File: src/rtl/ifetch_unit_if.sv
// Signal bundle between the fetch unit, the PC/decode stages and instruction memory.
// The master modport is the fetch unit; slave is the surrounding pipeline and memory.
interface ifetch_unit_if #(
    parameter int ADDR_W = 32,
    parameter int DATA_W = 32
);
    logic [ADDR_W-1:0] pc_in;
    logic              fetch_req;
    logic              fetch_ready;
    logic              flush;
    logic [DATA_W-1:0] inst_out;
    logic [ADDR_W-1:0] inst_pc;
    logic              inst_valid;
    logic              inst_ready;
    logic [ADDR_W-1:0] mem_addr;
    logic              mem_rd;
    logic [DATA_W-1:0] mem_rdata;
    logic              mem_ack;
    logic              misalign_err;
    logic              bus_err;

    modport master (
        input  pc_in, fetch_req, flush, inst_ready, mem_rdata, mem_ack,
        output fetch_ready, inst_out, inst_pc, inst_valid, mem_addr, mem_rd,
               misalign_err, bus_err
    );

    modport slave (
        output pc_in, fetch_req, flush, inst_ready, mem_rdata, mem_ack,
        input  fetch_ready, inst_out, inst_pc, inst_valid, mem_addr, mem_rd,
               misalign_err, bus_err
    );
endinterface

File: src/rtl/ifetch_unit.sv
// Instruction fetch controller: one req/ack memory read per fetch, result handed to
// decode over valid/ready, with flush, misaligned-PC and timeout handling.
module ifetch_unit #(
    parameter int          ADDR_W   = 32,
    parameter int          DATA_W   = 32,
    parameter int          TIMEOUT  = 16,
    parameter logic [31:0] NOP_INST = 32'h00000013
) (
    input logic           clk,
    input logic           rst,
    ifetch_unit_if.master bus
);
    localparam int CNT_W = (TIMEOUT > 2) ? $clog2(TIMEOUT) : 1;

    typedef enum logic [1:0] {
        ST_IDLE,
        ST_WAIT,
        ST_DROP,
        ST_HOLD
    } state_t;

    state_t           state;
    logic [CNT_W-1:0] wait_cnt;
    logic             timeout_hit;

    assign timeout_hit     = (wait_cnt == CNT_W'(TIMEOUT - 1));
    assign bus.fetch_ready = (state == ST_IDLE);

    // NOTE: every register here is assigned with <= so all updates see pre-edge values.
    always_ff @(posedge clk) begin
        if (rst) begin
            state            <= ST_IDLE;
            wait_cnt         <= '0;
            bus.mem_rd       <= 1'b0;
            bus.mem_addr     <= '0;
            bus.inst_valid   <= 1'b0;
            bus.inst_out     <= DATA_W'(NOP_INST);
            bus.inst_pc      <= '0;
            bus.misalign_err <= 1'b0;
            bus.bus_err      <= 1'b0;
        end else begin
            bus.misalign_err <= 1'b0;
            bus.bus_err      <= 1'b0;

            case (state)
                ST_IDLE: begin
                    if (bus.fetch_req && !bus.flush) begin
                        if (bus.pc_in[1:0] != 2'b00) begin
                            bus.misalign_err <= 1'b1;
                        end else begin
                            bus.mem_addr <= bus.pc_in;
                            bus.mem_rd   <= 1'b1;
                            wait_cnt     <= '0;
                            state        <= ST_WAIT;
                        end
                    end
                end

                ST_WAIT: begin
                    wait_cnt <= wait_cnt + CNT_W'(1);
                    if (bus.mem_ack) begin
                        bus.mem_rd <= 1'b0;
                        if (bus.flush) begin
                            state <= ST_IDLE;
                        end else begin
                            bus.inst_out   <= bus.mem_rdata;
                            bus.inst_pc    <= bus.mem_addr;
                            bus.inst_valid <= 1'b1;
                            state          <= ST_HOLD;
                        end
                    end else if (timeout_hit) begin
                        bus.bus_err <= 1'b1;
                        bus.mem_rd  <= 1'b0;
                        state       <= ST_IDLE;
                    end else if (bus.flush) begin
                        // The read cannot be withdrawn, so keep mem_rd up and discard the data.
                        state <= ST_DROP;
                    end
                end

                ST_DROP: begin
                    wait_cnt <= wait_cnt + CNT_W'(1);
                    if (bus.mem_ack) begin
                        bus.mem_rd <= 1'b0;
                        state      <= ST_IDLE;
                    end else if (timeout_hit) begin
                        bus.bus_err <= 1'b1;
                        bus.mem_rd  <= 1'b0;
                        state       <= ST_IDLE;
                    end
                end

                ST_HOLD: begin
                    if (bus.inst_ready || bus.flush) begin
                        bus.inst_valid <= 1'b0;
                        state          <= ST_IDLE;
                    end
                end

                default: state <= ST_IDLE;
            endcase
        end
    end
endmodule
File: src/flat_wrapper.sv
// flat-port wrapper written by rule: the top's interface ports become plain ports
module ifetch_unit_flat 
#(
    parameter int          ADDR_W   = 32,
    parameter int          DATA_W   = 32,
    parameter int          TIMEOUT  = 16,
    parameter logic [31:0] NOP_INST = 32'h00000013
)
  (clk, rst, bus_pc_in, bus_fetch_req, bus_flush, bus_inst_ready, bus_mem_rdata, bus_mem_ack, bus_fetch_ready, bus_inst_out, bus_inst_pc, bus_inst_valid, bus_mem_addr, bus_mem_rd, bus_misalign_err, bus_bus_err);
  ifetch_unit_if #(.ADDR_W(ADDR_W), .DATA_W(DATA_W)) bus_i ();
  input logic clk;
  input logic rst;
  input wire logic [$bits(bus_i.pc_in)-1:0] bus_pc_in;
  input wire logic [$bits(bus_i.fetch_req)-1:0] bus_fetch_req;
  input wire logic [$bits(bus_i.flush)-1:0] bus_flush;
  input wire logic [$bits(bus_i.inst_ready)-1:0] bus_inst_ready;
  input wire logic [$bits(bus_i.mem_rdata)-1:0] bus_mem_rdata;
  input wire logic [$bits(bus_i.mem_ack)-1:0] bus_mem_ack;
  output wire logic [$bits(bus_i.fetch_ready)-1:0] bus_fetch_ready;
  output wire logic [$bits(bus_i.inst_out)-1:0] bus_inst_out;
  output wire logic [$bits(bus_i.inst_pc)-1:0] bus_inst_pc;
  output wire logic [$bits(bus_i.inst_valid)-1:0] bus_inst_valid;
  output wire logic [$bits(bus_i.mem_addr)-1:0] bus_mem_addr;
  output wire logic [$bits(bus_i.mem_rd)-1:0] bus_mem_rd;
  output wire logic [$bits(bus_i.misalign_err)-1:0] bus_misalign_err;
  output wire logic [$bits(bus_i.bus_err)-1:0] bus_bus_err;
  assign bus_i.pc_in = bus_pc_in;
  assign bus_i.fetch_req = bus_fetch_req;
  assign bus_i.flush = bus_flush;
  assign bus_i.inst_ready = bus_inst_ready;
  assign bus_i.mem_rdata = bus_mem_rdata;
  assign bus_i.mem_ack = bus_mem_ack;
  assign bus_fetch_ready = bus_i.fetch_ready;
  assign bus_inst_out = bus_i.inst_out;
  assign bus_inst_pc = bus_i.inst_pc;
  assign bus_inst_valid = bus_i.inst_valid;
  assign bus_mem_addr = bus_i.mem_addr;
  assign bus_mem_rd = bus_i.mem_rd;
  assign bus_misalign_err = bus_i.misalign_err;
  assign bus_bus_err = bus_i.bus_err;
  ifetch_unit #(.ADDR_W(ADDR_W), .DATA_W(DATA_W), .TIMEOUT(TIMEOUT), .NOP_INST(NOP_INST)) u_core (.clk(clk), .rst(rst), .bus(bus_i));
endmodule
File: config.mk
export PLATFORM = ihp-sg13g2
export DESIGN_NAME = ifetch_unit_flat
export DESIGN_NICKNAME = d
export VERILOG_FILES = /design/src/rtl/ifetch_unit_if.sv /design/src/rtl/ifetch_unit.sv /design/src/flat_wrapper.sv
export SDC_FILE = /design/constraint.sdc
export NUM_CORES = 1
export LEC_CHECK = 0
export BUFFER_PORTS_ARGS = -buffer_cell sg13g2_buf_2
export CAP_MARGIN = 20
export CORE_ASPECT_RATIO = 1.75
export CORE_MARGIN = 24
export CORE_UTILIZATION = 46
export DETAILED_ROUTE_END_ITERATION = 10
export PLACE_DENSITY = 0.88
export SETUP_SLACK_MARGIN = 0.15
export SYNTH_ARGS = -nofsm -noshare
export SYNTH_HDL_FRONTEND = slang
export SYNTH_SLANG_ARGS = --single-unit
File: constraint.sdc
create_clock -name clk -period 0.94 [get_ports clk]
set_input_delay 0.141 -clock clk [delete_from_list [all_inputs] [get_ports clk]]
set_output_delay 0.141 -clock clk [all_outputs]
set_load 0.01 [all_outputs]
==> results of run 1 <==
## per-stage QoR
stage / setup slack, ps / hold slack [ps]
final: -167 / 20.5
after global routing: -225 / -2.58
after CTS: -62.8 / 0.0185
after detailed placement: -94.5 / 277
after global placement: -32.8 / 279
after floorplan: 14.4 / 202
## worst min-delay path: cells and delay by family
kind | cells | cell delay [ps]
AOI/OAI and AO/OA | 1 | 40
and+or+nand+nor | 1 | 40
buffers and inverters | 1 | 60
## placed cells by master (no fill, tap or decap), types with 2 or more instances in the layout
cell	synthesis	final
sg13g2_a21oi_1	93	14
sg13g2_a21oi_2	0	79
sg13g2_a221oi_1	6	6
sg13g2_and2_1	4	3
sg13g2_buf_1	14	58
sg13g2_buf_16	0	44
sg13g2_buf_2	4	172
sg13g2_buf_8	11	30
sg13g2_dfrbpq_1	106	58
sg13g2_dfrbpq_2	0	48
sg13g2_dlygate4sd3_1	0	23
sg13g2_inv_1	4	10
sg13g2_mux2_1	4	4
sg13g2_nand2_1	186	15
sg13g2_nand2_2	0	171
sg13g2_nand2b_1	3	3
sg13g2_nand3_1	4	4
sg13g2_nand3b_1	2	2
sg13g2_nor2_1	13	8
sg13g2_nor2_2	0	5
sg13g2_nor2b_1	6	4
sg13g2_nor2b_2	1	3
sg13g2_nor4_2	0	3
sg13g2_o21ai_1	9	9
sg13g2_or2_1	6	6
sg13g2_tiehi	1	106
## logic make-up after synthesis
group	after synthesis	share of synthesized area [%]
XOR/XNOR	1	0.168
AND/OR/NAND/NOR	233	20.7
flip-flops	106	60.1
other	1	0.0840
buffers and inverters	41	6.11
multiplexers	4	0.840
AO/OA/AOI/OAI	110	12.0
## cells in the mapped netlist, drive strengths merged
library cell / count / share of area [%]
nor3: 1 / 0.19
nand3: 4 / 0.42
mux2: 4 / 0.84
nand3b: 2 / 0.29
nor2: 13 / 1.1
dfrbpq: 106 / 60
o21ai: 9 / 0.94
and2: 4 / 0.42
xor2: 1 / 0.17
inv: 5 / 0.34
a21o: 1 / 0.15
and3: 1 / 0.15
a21oi: 93 / 9.8
nor2b: 7 / 0.78
tiehi: 1 / 0.084
nand4: 1 / 0.13
a22oi: 1 / 0.13
nand2: 186 / 16
a221oi: 6 / 1.0
nand2b: 3 / 0.31
and4: 1 / 0.17
or2: 6 / 0.63
nor4: 4 / 0.50
buf: 36 / 5.8
## state kept, by name (all words and copies together) (netlist names)
name	cells
u_core.bus.bus_err	1
u_core.bus.inst_out	32
u_core.bus.inst_pc	32
u_core.bus.inst_valid	1
u_core.bus.mem_addr	32
u_core.bus.mem_rd	1
u_core.bus.misalign_err	1
u_core.state	2
u_core.wait_cnt	4
## timing repair
item,4_1_cts,5_1_grt
hold endpoints to repair,6,17
pin swaps,97,47
setup buffers,16,12
gates resized for setup,249,135
hold buffers,6,17
setup endpoints to repair,105,147
## metal layers
layer / up-vias / global-route usage (%)
Metal5: - / 0
Metal3: 305 / 13.3
Metal4: 0 / 0.502
Metal1: 2419 / -
Metal2: 2535 / 27.9
## area by class of cell
| cell class | instances | area, µm² |
|---|---|---|
| clock buffers | 26 | 815 |
| clock inverters | 6 | 32.7 |
| fillers | 542 | 3140 |
| inverters | 5 | 29.0 |
| multi-input cells | 348 | 4020 |
| flip-flops and latches | 106 | 5280 |
| tie cells | 106 | 769 |
| repair buffers | 301 | 4250 |
## worst paths after layout
check | start | end | slack, ps | cells after the start
max reg2reg | u_core.state[0]$_SDFFE_PP0P_ | u_core.bus.mem_addr[10]$_SDFFE_PP0P_ | -170 | 8
min reg2reg | u_core.bus.inst_out[8]$_SDFFE_PP0P_ | u_core.bus.inst_out[8]$_SDFFE_PP0P_ | 300 | 2
max | u_core.state[0]$_SDFFE_PP0P_ | u_core.bus.mem_addr[10]$_SDFFE_PP0P_ | -170 | 8
min | bus_pc_in[31] | u_core.bus.mem_addr[31]$_SDFFE_PP0P_ | 20 | 3
## report_power, final
part | switching (mW) | internal (mW)
sequential | 0.0739 | 6.28
clock | 1.45 | 2.68
combinational | 0.746 | 0.814
==> implementation parameters, run 1 <==
Parameter                              Value

Run status
  Status    finished with violations
  Violations in the final reports    fanout limit, setup timing

Final layout
  Final cell count without fillers    898
  Final core area utilization    82.9%
  Layout cell share with drive strength beyond 1    62.1%
  Relative area change from synthesis to final layout    75.9%
  Final #Nets    955
  Post-route cell area    0.0152 mm²
  Ant. Diodes    0

Floorplan
  Die Height    229 µm
  Die Span X    152 µm
  Number of primary I/O pins    171
  Initial Util    47.1%
  CORE AREA    0.0183 mm²
  Row cnt    47
  Total die area    0.0348 mm²
  Number of well-tap cells placed    0

Synth
  Count of different cell masters after synthesis    29
  Synthesized instance count    496
  Mean area per synthesized cell    17.4 µm²
  Synth Cell Area    0.00864 mm²
  Flip-flop and latch count after synthesis    106
  Share of the yosys chip area belonging to registers    60.1%
  Count of synthesis-stage warnings from yosys    1

Route
  Uppermost metal layer occupied by signal nets    Metal4
  DRC    0
  Routed wire length on Metal4    2.30 mm
  First-pass iteration count of the detailed router    4
  Total number of vias    5259
  DR WL/cell    34.0 µm
  Number of nets with antenna violations after detailed routing    0
  Vias per cell    5.86
  Final wirelength    30.6 mm
  Detailed router's first-iteration violation count    448
  Amount of wire on Metal3 after detailed routing    11.0 mm
  Metal2 Routed Length    17.3 mm

Clock tree
  CTS tree    built
  Root buf cell    sg13g2_buf_8
  Clock transition at path regs    30 ps
  Clock buffer count from CTS    17
  Clock Tree Buf Depth    2
  Clock H-tree levels    4
  Insertion delay to the later sink of the worst-skew pair    300 ps
  Total number of clock tree sinks    106

Setup path
  Gate family responsible for the most delay along the worst path    buffers and inverters
  Setup CP Type    register to register
  Critical path capture point type    register
  Kind of launch point of the worst setup path    register
  Largest driver fanout on the critical path    7
  Critical path's largest stage delay    200 ps
  Cell breakdown of the critical path    or2_1, inv_2, nand3_1, buf_2, buf_16, buf_8, nand2_1, a21oi_1
  Crit path max-delay cell type    sg13g2_dfrbpq_2
  Data arrival time of the critical path    1270 ps
  Critical path data required time    1100 ps
  Number of buffers and inverters on the critical path    4

Timing
  Worst-case headroom to the max-slew limit    89.5%
  Count of endpoints failing setup in the final report    100
  Final Skew    5.33 ps
  Final-report max-slew violation count    0
  Final hold viol count    0
  Part of the cycle the worst path needs    118%
  Time the final worst path needs with I/O delays and setup    1110 ps
  Setup repair after global routing missed its margin    yes
  Final setup slack of the worst path    -167 ps
  Transition at the pin with the smallest max-transition slack    264 ps
  Upper clock frequency limit    903 MHz
  Final sum of negative setup slack    -7120 ps
  Pins over their fanout limit    1

Power and ir drop
  PnR Total Power    12.0 mW
  Worst IR Drop VDD    0.0124 V
  PwrDens    792 mW/mm²
  Leakage power    379 nW

Placed design
  Global placement routability congestion    0.559
  Total placed cells including tap cells    815
  Area post-placement    0.0114 mm²
  Hpwl dp    16.9 mm
  Number of I/O port buffers    170

Run
  # Max-Cap Violations    0

Global route
  First-pass GRT wire length    37.7 mm
  Vias in the first global route    4855
  Initial antenna violation count    0
  Pin count of the biggest net entering global routing    17
  Final global-route overflow total    0
  GR Util All Layers    9.94%

Min path
  Kind of path behind the tightest hold check    primary input to register
Note: power is estimated with default switching activity, not from simulation.
==> run 2: changes to the inputs <==
--- a/config.mk
+++ b/config.mk
@@ -12,7 +12,7 @@
 export CORE_UTILIZATION = 46
 export DETAILED_ROUTE_END_ITERATION = 10
 export PLACE_DENSITY = 0.88
-export SETUP_SLACK_MARGIN = 0.15
+export SETUP_SLACK_MARGIN = 0.05
 export SYNTH_ARGS = -nofsm -noshare
 export SYNTH_HDL_FRONTEND = slang
 export SYNTH_SLANG_ARGS = --single-unit
==> run 2 against run 1 <==
The flow still finishes with violations (fanout limit, setup timing). Worst setup slack improved by 40 ps. Register-to-register slack improved by 40 ps. Count of clock-buffer cells in the layout decreased by 9. Maximum frequency increased by 3.8%. Cell count decreased by 3.0%. Flip-flop and latch count unchanged.
==> implementation parameters, run 2 (same netlist as run 1, synthesis figures left out) <==
Parameter                              Value

Timing
  Worst-case headroom to the max-slew limit    89.8% (+0.31 points)
  Final Skew    3.42 ps (-1.91 ps)
  Final hold viol count    0 (unchanged)
  Count of endpoints failing setup in the final report    99 (-1.0%)
  Final-report max-slew violation count    0 (unchanged)
  Pins over their fanout limit    1 (unchanged)
  Final setup slack of the worst path    -127 ps (+40.3 ps)
  Transition at the pin with the smallest max-transition slack    256 ps (-7.80 ps)
  Time the final worst path needs with I/O delays and setup    1070 ps (-40.3 ps)
  Upper clock frequency limit    937 MHz (+3.8%)
  Setup repair after global routing missed its margin    yes
  Part of the cycle the worst path needs    114% (-4.3 points)

Floorplan
  CORE AREA    0.0183 mm² (unchanged)
  Total die area    0.0348 mm² (unchanged)
  Number of primary I/O pins    171 (unchanged)
  Initial Util    47.1% (unchanged)
  Die Height    229 µm (unchanged)
  Number of well-tap cells placed    0 (unchanged)
  Die Span X    152 µm (unchanged)
  Row cnt    47 (unchanged)

Setup path
  Kind of launch point of the worst setup path    register
  Largest driver fanout on the critical path    4 (-3)
  Critical path's largest stage delay    190 ps (about the same)
  Data arrival time of the critical path    1220 ps (-50 ps)
  Setup CP Type    register to register
  Critical path capture point type    register
  Gate family responsible for the most delay along the worst path    simple AND/OR/NAND/NOR gates
  Cell breakdown of the critical path    or2_1, nor3_2, buf_1, buf_8, nand2_1, a21oi_2
  Number of buffers and inverters on the critical path    2 (-2)
  Critical path data required time    1100 ps (about the same)
  Crit path max-delay cell type    sg13g2_dfrbpq_2

Route
  Final wirelength    26.3 mm (-14%)
  DR WL/cell    30.2 µm (-11%)
  First-pass iteration count of the detailed router    4 (unchanged)
  Vias per cell    5.52 (-5.7%)
  Amount of wire on Metal3 after detailed routing    9.57 mm (-13%)
  Number of nets with antenna violations after detailed routing    0 (unchanged)
  Routed wire length on Metal4    1.14 mm (-50%)
  DRC    0 (unchanged)
  Detailed router's first-iteration violation count    281 (-37%)
  Total number of vias    4810 (-8.5%)
  Metal2 Routed Length    15.6 mm (-9.5%)

Global route
  Pin count of the biggest net entering global routing    17 (unchanged)
  GR Util All Layers    9.28% (-0.65 points)
  First-pass GRT wire length    35.5 mm (-5.9%)
  Final global-route overflow total    0 (unchanged)
  Vias in the first global route    4670 (-3.8%)
  Initial antenna violation count    0 (unchanged)

Clock tree
  Clock H-tree levels    4 (unchanged)
  Root buf cell    sg13g2_buf_8
  Clock transition at path regs    30 ps (about the same)
  CTS tree    built
  Total number of clock tree sinks    106 (unchanged)
  Clock Tree Buf Depth    2 (unchanged)
  Clock buffer count from CTS    17 (unchanged)
  Insertion delay to the later sink of the worst-skew pair    290 ps (about the same)

Final layout
  Regs by FF count    u_core.bus.inst_out x32, u_core.bus.inst_pc x32, u_core.bus.mem_addr x32
  Final core area utilization    79.9% (-3.0 points)
  Post-route cell area    0.0147 mm² (-3.6%)
  Ant. Diodes    0 (unchanged)
  Most frequent standard cell in the layout excluding fill and tap cells    sg13g2_buf_2
  Relative area change from synthesis to final layout    69.6%
  Final #Nets    937 (-1.9%)
  Layout cell share with drive strength beyond 1    57.7% (-4.4 points)
  Leading cell types in the layout, fill and taps excluded    179 x sg13g2_buf_2, 160 x sg13g2_nand2_2, 106 x sg13g2_tiehi, 102 x sg13g2_dfrbpq_1, 85 x sg13g2_a21oi_2

Power and ir drop
  PwrDens    792 mW/mm² (about the same)
  Share of total power in combinational logic    12.2% (-0.8 points)
  Clock share of power    33.3% (-1.0 points)
  Net switching power figure    2.04 mW (-10%)
  Share of total power in sequential cells    54.5% (+1.8 points)
  Leakage power    397 nW (+4.7%)
  Switching part of the total power    17.6% (-1.3 points)
  PnR Total Power    11.6 mW (-3.6%)
  Worst IR Drop VDD    0.0409 V (+230%)
  Internal Power    9.57 mW (-2.0%)

Min path
  Kind of path behind the tightest hold check    primary input to register

Placed design
  Number of I/O port buffers    170 (unchanged)
  Hpwl dp    17.2 mm (+1.4%)
  Global placement routability congestion    0.561 (+0.29%)
  Area post-placement    0.0113 mm² (-0.54%)

Run status
  Status    finished with violations
  Violations in the final reports    fanout limit, setup timing

Run
  # Max-Cap Violations    0 (unchanged)
-- run 2: cell types whose count changed in the layout (fill, tap and decap cells not counted), moves of 7 or more --
cell and change:
sg13g2_buf_1 -20, sg13g2_buf_2 +7, sg13g2_buf_8 -9, sg13g2_dfrbpq_1 +44, sg13g2_dfrbpq_2 -44, sg13g2_nand2_1 +11, sg13g2_nand2_2 -11
-- run 2: area by class of cell --
type	count	area [µm²]
clock buffer	17	749
clock inverter	6	32.7
fill	600	3680
inverter	5	32.7
multi-input combinational	348	3990
sequential	106	5200
tie	106	769
timing repair buffer	283	3870
-- run 2: power by group through the flow --
| stage | clock network [mW] | registers (mW) | logic (mW) |
|---|---|---|---|
| after floorplan | 0 | 6.38 | 0.461 |
| after global placement | 0 | 6.36 | 0.816 |
| after detailed placement | 0 | 6.37 | 0.836 |
| after CTS | 3.91 | 6.32 | 1.16 |
| after global routing | 4.05 | 6.33 | 1.51 |
| final | 3.86 | 6.33 | 1.41 |
-- run 2: stage by stage --
stage	TNS, ps	instances	setup WS (ps)	hold WS [ps]
after floorplan	0	601	14.4	202
after global placement	-5680	813	-93.9	277
after detailed placement	-9130	815	-254	276
after CTS	-799	853	-42.5	0.324
after global routing	-10200	871	-151	-5.04
final	-5450	871	-127	23.1
-- run 2: final timing paths --
path	cells after the start	from	slack [ps]	to
setup reg to reg	6	u_core.state[1]$_SDFFE_PP0P_	-130	u_core.bus.mem_addr[15]$_SDFFE_PP0P_
setup / recovery	6	u_core.state[1]$_SDFFE_PP0P_	-130	u_core.bus.mem_addr[15]$_SDFFE_PP0P_
hold / removal	3	bus_pc_in[14]	20	u_core.bus.mem_addr[14]$_SDFFE_PP0P_
hold reg to reg	2	u_core.bus.inst_pc[23]$_SDFFE_PP0P_	290	u_core.bus.inst_pc[23]$_SDFFE_PP0P_
-- run 2: timing repair --
| item | in CTS | in global routing |
|---|---|---|
| hold endpoints to repair | 6 | 12 |
| cloned | 0 | 0 |
| endpoints found under the setup margin | 102 | 105 |
| hold buffers | 6 | 12 |
| pin swaps | 90 | 50 |
| resized for setup | 227 | 114 |
| setup buffers | 10 | 7 |
-- run 2: tightest hold or removal path: cells and delay by family --
kind,cells,cell delay [ps]
AOI/OAI and AO/OA,1,50
buffers and inverters,1,60
and+or+nand+nor,1,30
-- run 2: layer usage --
metal / global-route usage (%) / up-vias / part of all wire, %
Metal1: - / 2364 / -
Metal2: 26.3 / 2307 / 59
Metal3: 12.2 / 139 / 36
Metal4: 0.462 / 0 / 4.3
Metal5: 0 / - / 0
==> run 3: changes to the inputs <==
--- a/config.mk
+++ b/config.mk
@@ -12,7 +12,7 @@
 export CORE_UTILIZATION = 46
 export DETAILED_ROUTE_END_ITERATION = 10
 export PLACE_DENSITY = 0.88
-export SETUP_SLACK_MARGIN = 0.05
+export SETUP_SLACK_MARGIN = 0.3
 export SYNTH_ARGS = -nofsm -noshare
 export SYNTH_HDL_FRONTEND = slang
 export SYNTH_SLANG_ARGS = --single-unit
==> run 3 against run 2 <==
The run still ends with fanout limit, setup timing unresolved. Sequential power about the same. Die area unchanged. Combinational power increased by 16%. Clock skew increased by 2.9 ps. Hold slack got worse by 1.0 ps. Via count increased by 27%. Non-clock buffer count increased by 124. Count of clock-buffer cells in the layout increased by 9. Register-to-register slack got worse by 30 ps. Flip-flop and latch count unchanged. Largest power group unchanged. Clock power increased by 7.5%. Utilization increased by 8.9 points.
==> implementation parameters, run 3 (same netlist as run 1, synthesis figures left out) <==
Parameter                              Value

Clock tree
  CTS tree    built
  Clock H-tree levels    4 (unchanged)
  Insertion delay to the later sink of the worst-skew pair    300 ps (about the same)
  Clock Tree Buf Depth    2 (unchanged)
  Clock buffer count from CTS    17 (unchanged)
  Total number of clock tree sinks    106 (unchanged)
  Clock transition at path regs    30 ps (about the same)
  Root buf cell    sg13g2_buf_8

Run status
  Violations in the final reports    fanout limit, setup timing
  Status    finished with violations

Placed design
  Setup WS pre-CTS    -72.6 ps (+181 ps)
  Number of I/O port buffers    170 (unchanged)
  Total placed cells including tap cells    814 (-0.12%)
  Global placement routability congestion    0.552 (-1.6%)
  Hpwl dp    17.8 mm (+3.9%)
  Area post-placement    0.0115 mm² (+1.9%)

Route
  Routed wire length on Metal4    4.11 mm (+260%)
  Total number of vias    6115 (+27%)
  DR WL/cell    36.0 µm (+19%)
  Metal2 Routed Length    19.6 mm (+26%)
  Final wirelength    36.2 mm (+37%)
  Number of nets with antenna violations after detailed routing    0 (unchanged)
  First-pass iteration count of the detailed router    5 (+1)
  Detailed router's first-iteration violation count    632 (+120%)
  Vias per cell    6.09 (+10%)
  Uppermost metal layer occupied by signal nets    Metal5
  DRC    0 (unchanged)
  Amount of wire on Metal3 after detailed routing    12.4 mm (+30%)

Floorplan
  Die Span X    152 µm (unchanged)
  Total die area    0.0348 mm² (unchanged)
  Die Height    229 µm (unchanged)
  CORE AREA    0.0183 mm² (unchanged)
  Number of primary I/O pins    171 (unchanged)
  Initial Util    47.1% (unchanged)
  Row cnt    47 (unchanged)
  Number of well-tap cells placed    0 (unchanged)

Power and ir drop
  Leakage power    339 nW (-15%)
  PwrDens    745 mW/mm² (-5.9%)
  Worst IR Drop VDD    0.0106 V (-74%)

Timing
  Count of endpoints failing setup in the final report    104 (+5.1%)
  Worst hold margin    22.1 ps (-1.03 ps)
  Worst-case headroom to the max-slew limit    88.2% (-1.6 points)
  Transition at the pin with the smallest max-transition slack    296 ps (+39.8 ps)
  Final Skew    6.35 ps (+2.93 ps)
  Time the final worst path needs with I/O delays and setup    1100 ps (+29.6 ps)
  Pins over their fanout limit    1 (unchanged)
  Final sum of negative setup slack    -10550 ps (-5110 ps)
  Part of the cycle the worst path needs    117% (+3.2 points)
  Upper clock frequency limit    912 MHz (-2.7%)
  Final setup slack of the worst path    -157 ps (-29.6 ps)
  Final hold viol count    0 (unchanged)
  Setup repair after global routing missed its margin    yes
  Final-report max-slew violation count    0 (unchanged)

Final layout
  Final cell count without fillers    1004 (+15%)
  Multi-input combinational cell area    0.00388 mm² (-3.0%)
  Relative area change from synthesis to final layout    88.6%
  Leading cell types in the layout, fill and taps excluded    168 x sg13g2_buf_1, 127 x sg13g2_nand2_2, 120 x sg13g2_buf_2, 106 x sg13g2_tiehi, 86 x sg13g2_buf_8
  Ant. Diodes    0 (unchanged)
  Area of all sequential standard cells    0.00531 mm² (+2.1%)
  Post-route cell area    0.0163 mm² (+11%)
  Final #Nets    1061 (+13%)
  Most frequent standard cell in the layout excluding fill and tap cells    sg13g2_buf_1
  FILL cells    487 (-19%)
  Layout cell share with drive strength beyond 1    53.3% (-4.5 points)
  Regs by FF count    u_core.bus.inst_out x32, u_core.bus.inst_pc x32, u_core.bus.mem_addr x32

Setup path
  Critical path capture point type    register
  Setup CP Type    register to register
  Data arrival time of the critical path    1230 ps (about the same)
  Critical path data required time    1080 ps (-20 ps)
  Largest driver fanout on the critical path    4 (unchanged)
  Number of cells on the worst reg-to-reg path    6 (unchanged)
  Kind of launch point of the worst setup path    register

Min path
  Number of cells on the worst hold path    3 (unchanged)
  Kind of path behind the tightest hold check    primary input to register

Global route
  Vias in the first global route    5333 (+14%)
  Final global-route overflow total    0 (unchanged)
  Pin count of the biggest net entering global routing    17 (unchanged)
  GR Util All Layers    11.7% (+2.4 points)
  Initial antenna violation count    0 (unchanged)
  First-pass GRT wire length    43.7 mm (+23%)

Run
  # Max-Cap Violations    0 (unchanged)
-- run 3: cell types whose count changed in the layout (fill, tap and decap cells not counted), sizes merged --
cell | before | now
buf | 282 | 415
-- run 3: worst max-delay path: stages, from the launching register on --
cell	delay, ps
sg13g2_dfrbpq_2	190
sg13g2_buf_1	80
sg13g2_nor2b_2	120
sg13g2_buf_2	130
sg13g2_nand3_1	100
sg13g2_and4_1	150
sg13g2_a221oi_1	170
-- run 3: layout make-up --
type | instances | area share [%]
clock buffer | 26 | 5.00
clock inverter | 6 | 0.200
sequential | 106 | 32.6
multi-input combinational | 348 | 23.8
tie | 106 | 4.72
timing repair buffer | 407 | 33.5
inverter | 5 | 0.178
-- run 3: power by group --
| part | switching (mW) | total, mW | internal (mW) |
|---|---|---|---|
| logic | 0.801 | 1.64 | 0.836 |
| registers | 0.0639 | 6.35 | 6.28 |
| clock network | 1.48 | 4.15 | 2.68 |
-- run 3: per-stage QoR --
step           util, %  power (mW)
5_1_grt           88.9        12.4
3_5_place_dp      63.0        7.24
2_1_floorplan        -        6.85
3_3_place_gp      63.0        7.22
4_1_cts           83.2        11.7
6_report          88.9        12.1
-- run 3: per-layer routing --
metal   track usage (%)  vias to the layer above
Metal1                -                     2619
Metal2             34.0                     2998
Metal3             13.9                      496
Metal4             1.53                        2
Metal5                0                        -
-- run 3: timing repair --
item | in CTS | in global routing
endpoints found under the hold margin | 9 | 9
resized for setup | 297 | 83
setup endpoints to repair | 207 | 207
pin swaps | 95 | 60
hold buffers | 9 | 9
setup buffers | 97 | 43
-- run 3: path summary, 6_finish.rpt --
kind                                        startpoint                                   end  slack [ps]
hold reg to reg   u_core.bus.inst_out[21]$_SDFFE_PP0P_  u_core.bus.inst_out[21]$_SDFFE_PP0P_         310
setup / recovery          u_core.state[1]$_SDFFE_PP0P_          u_core.state[1]$_SDFFE_PP0P_        -160
hold / removal                           bus_pc_in[27]  u_core.bus.mem_addr[27]$_SDFFE_PP0P_          20
setup reg to reg          u_core.state[1]$_SDFFE_PP0P_          u_core.state[1]$_SDFFE_PP0P_        -160
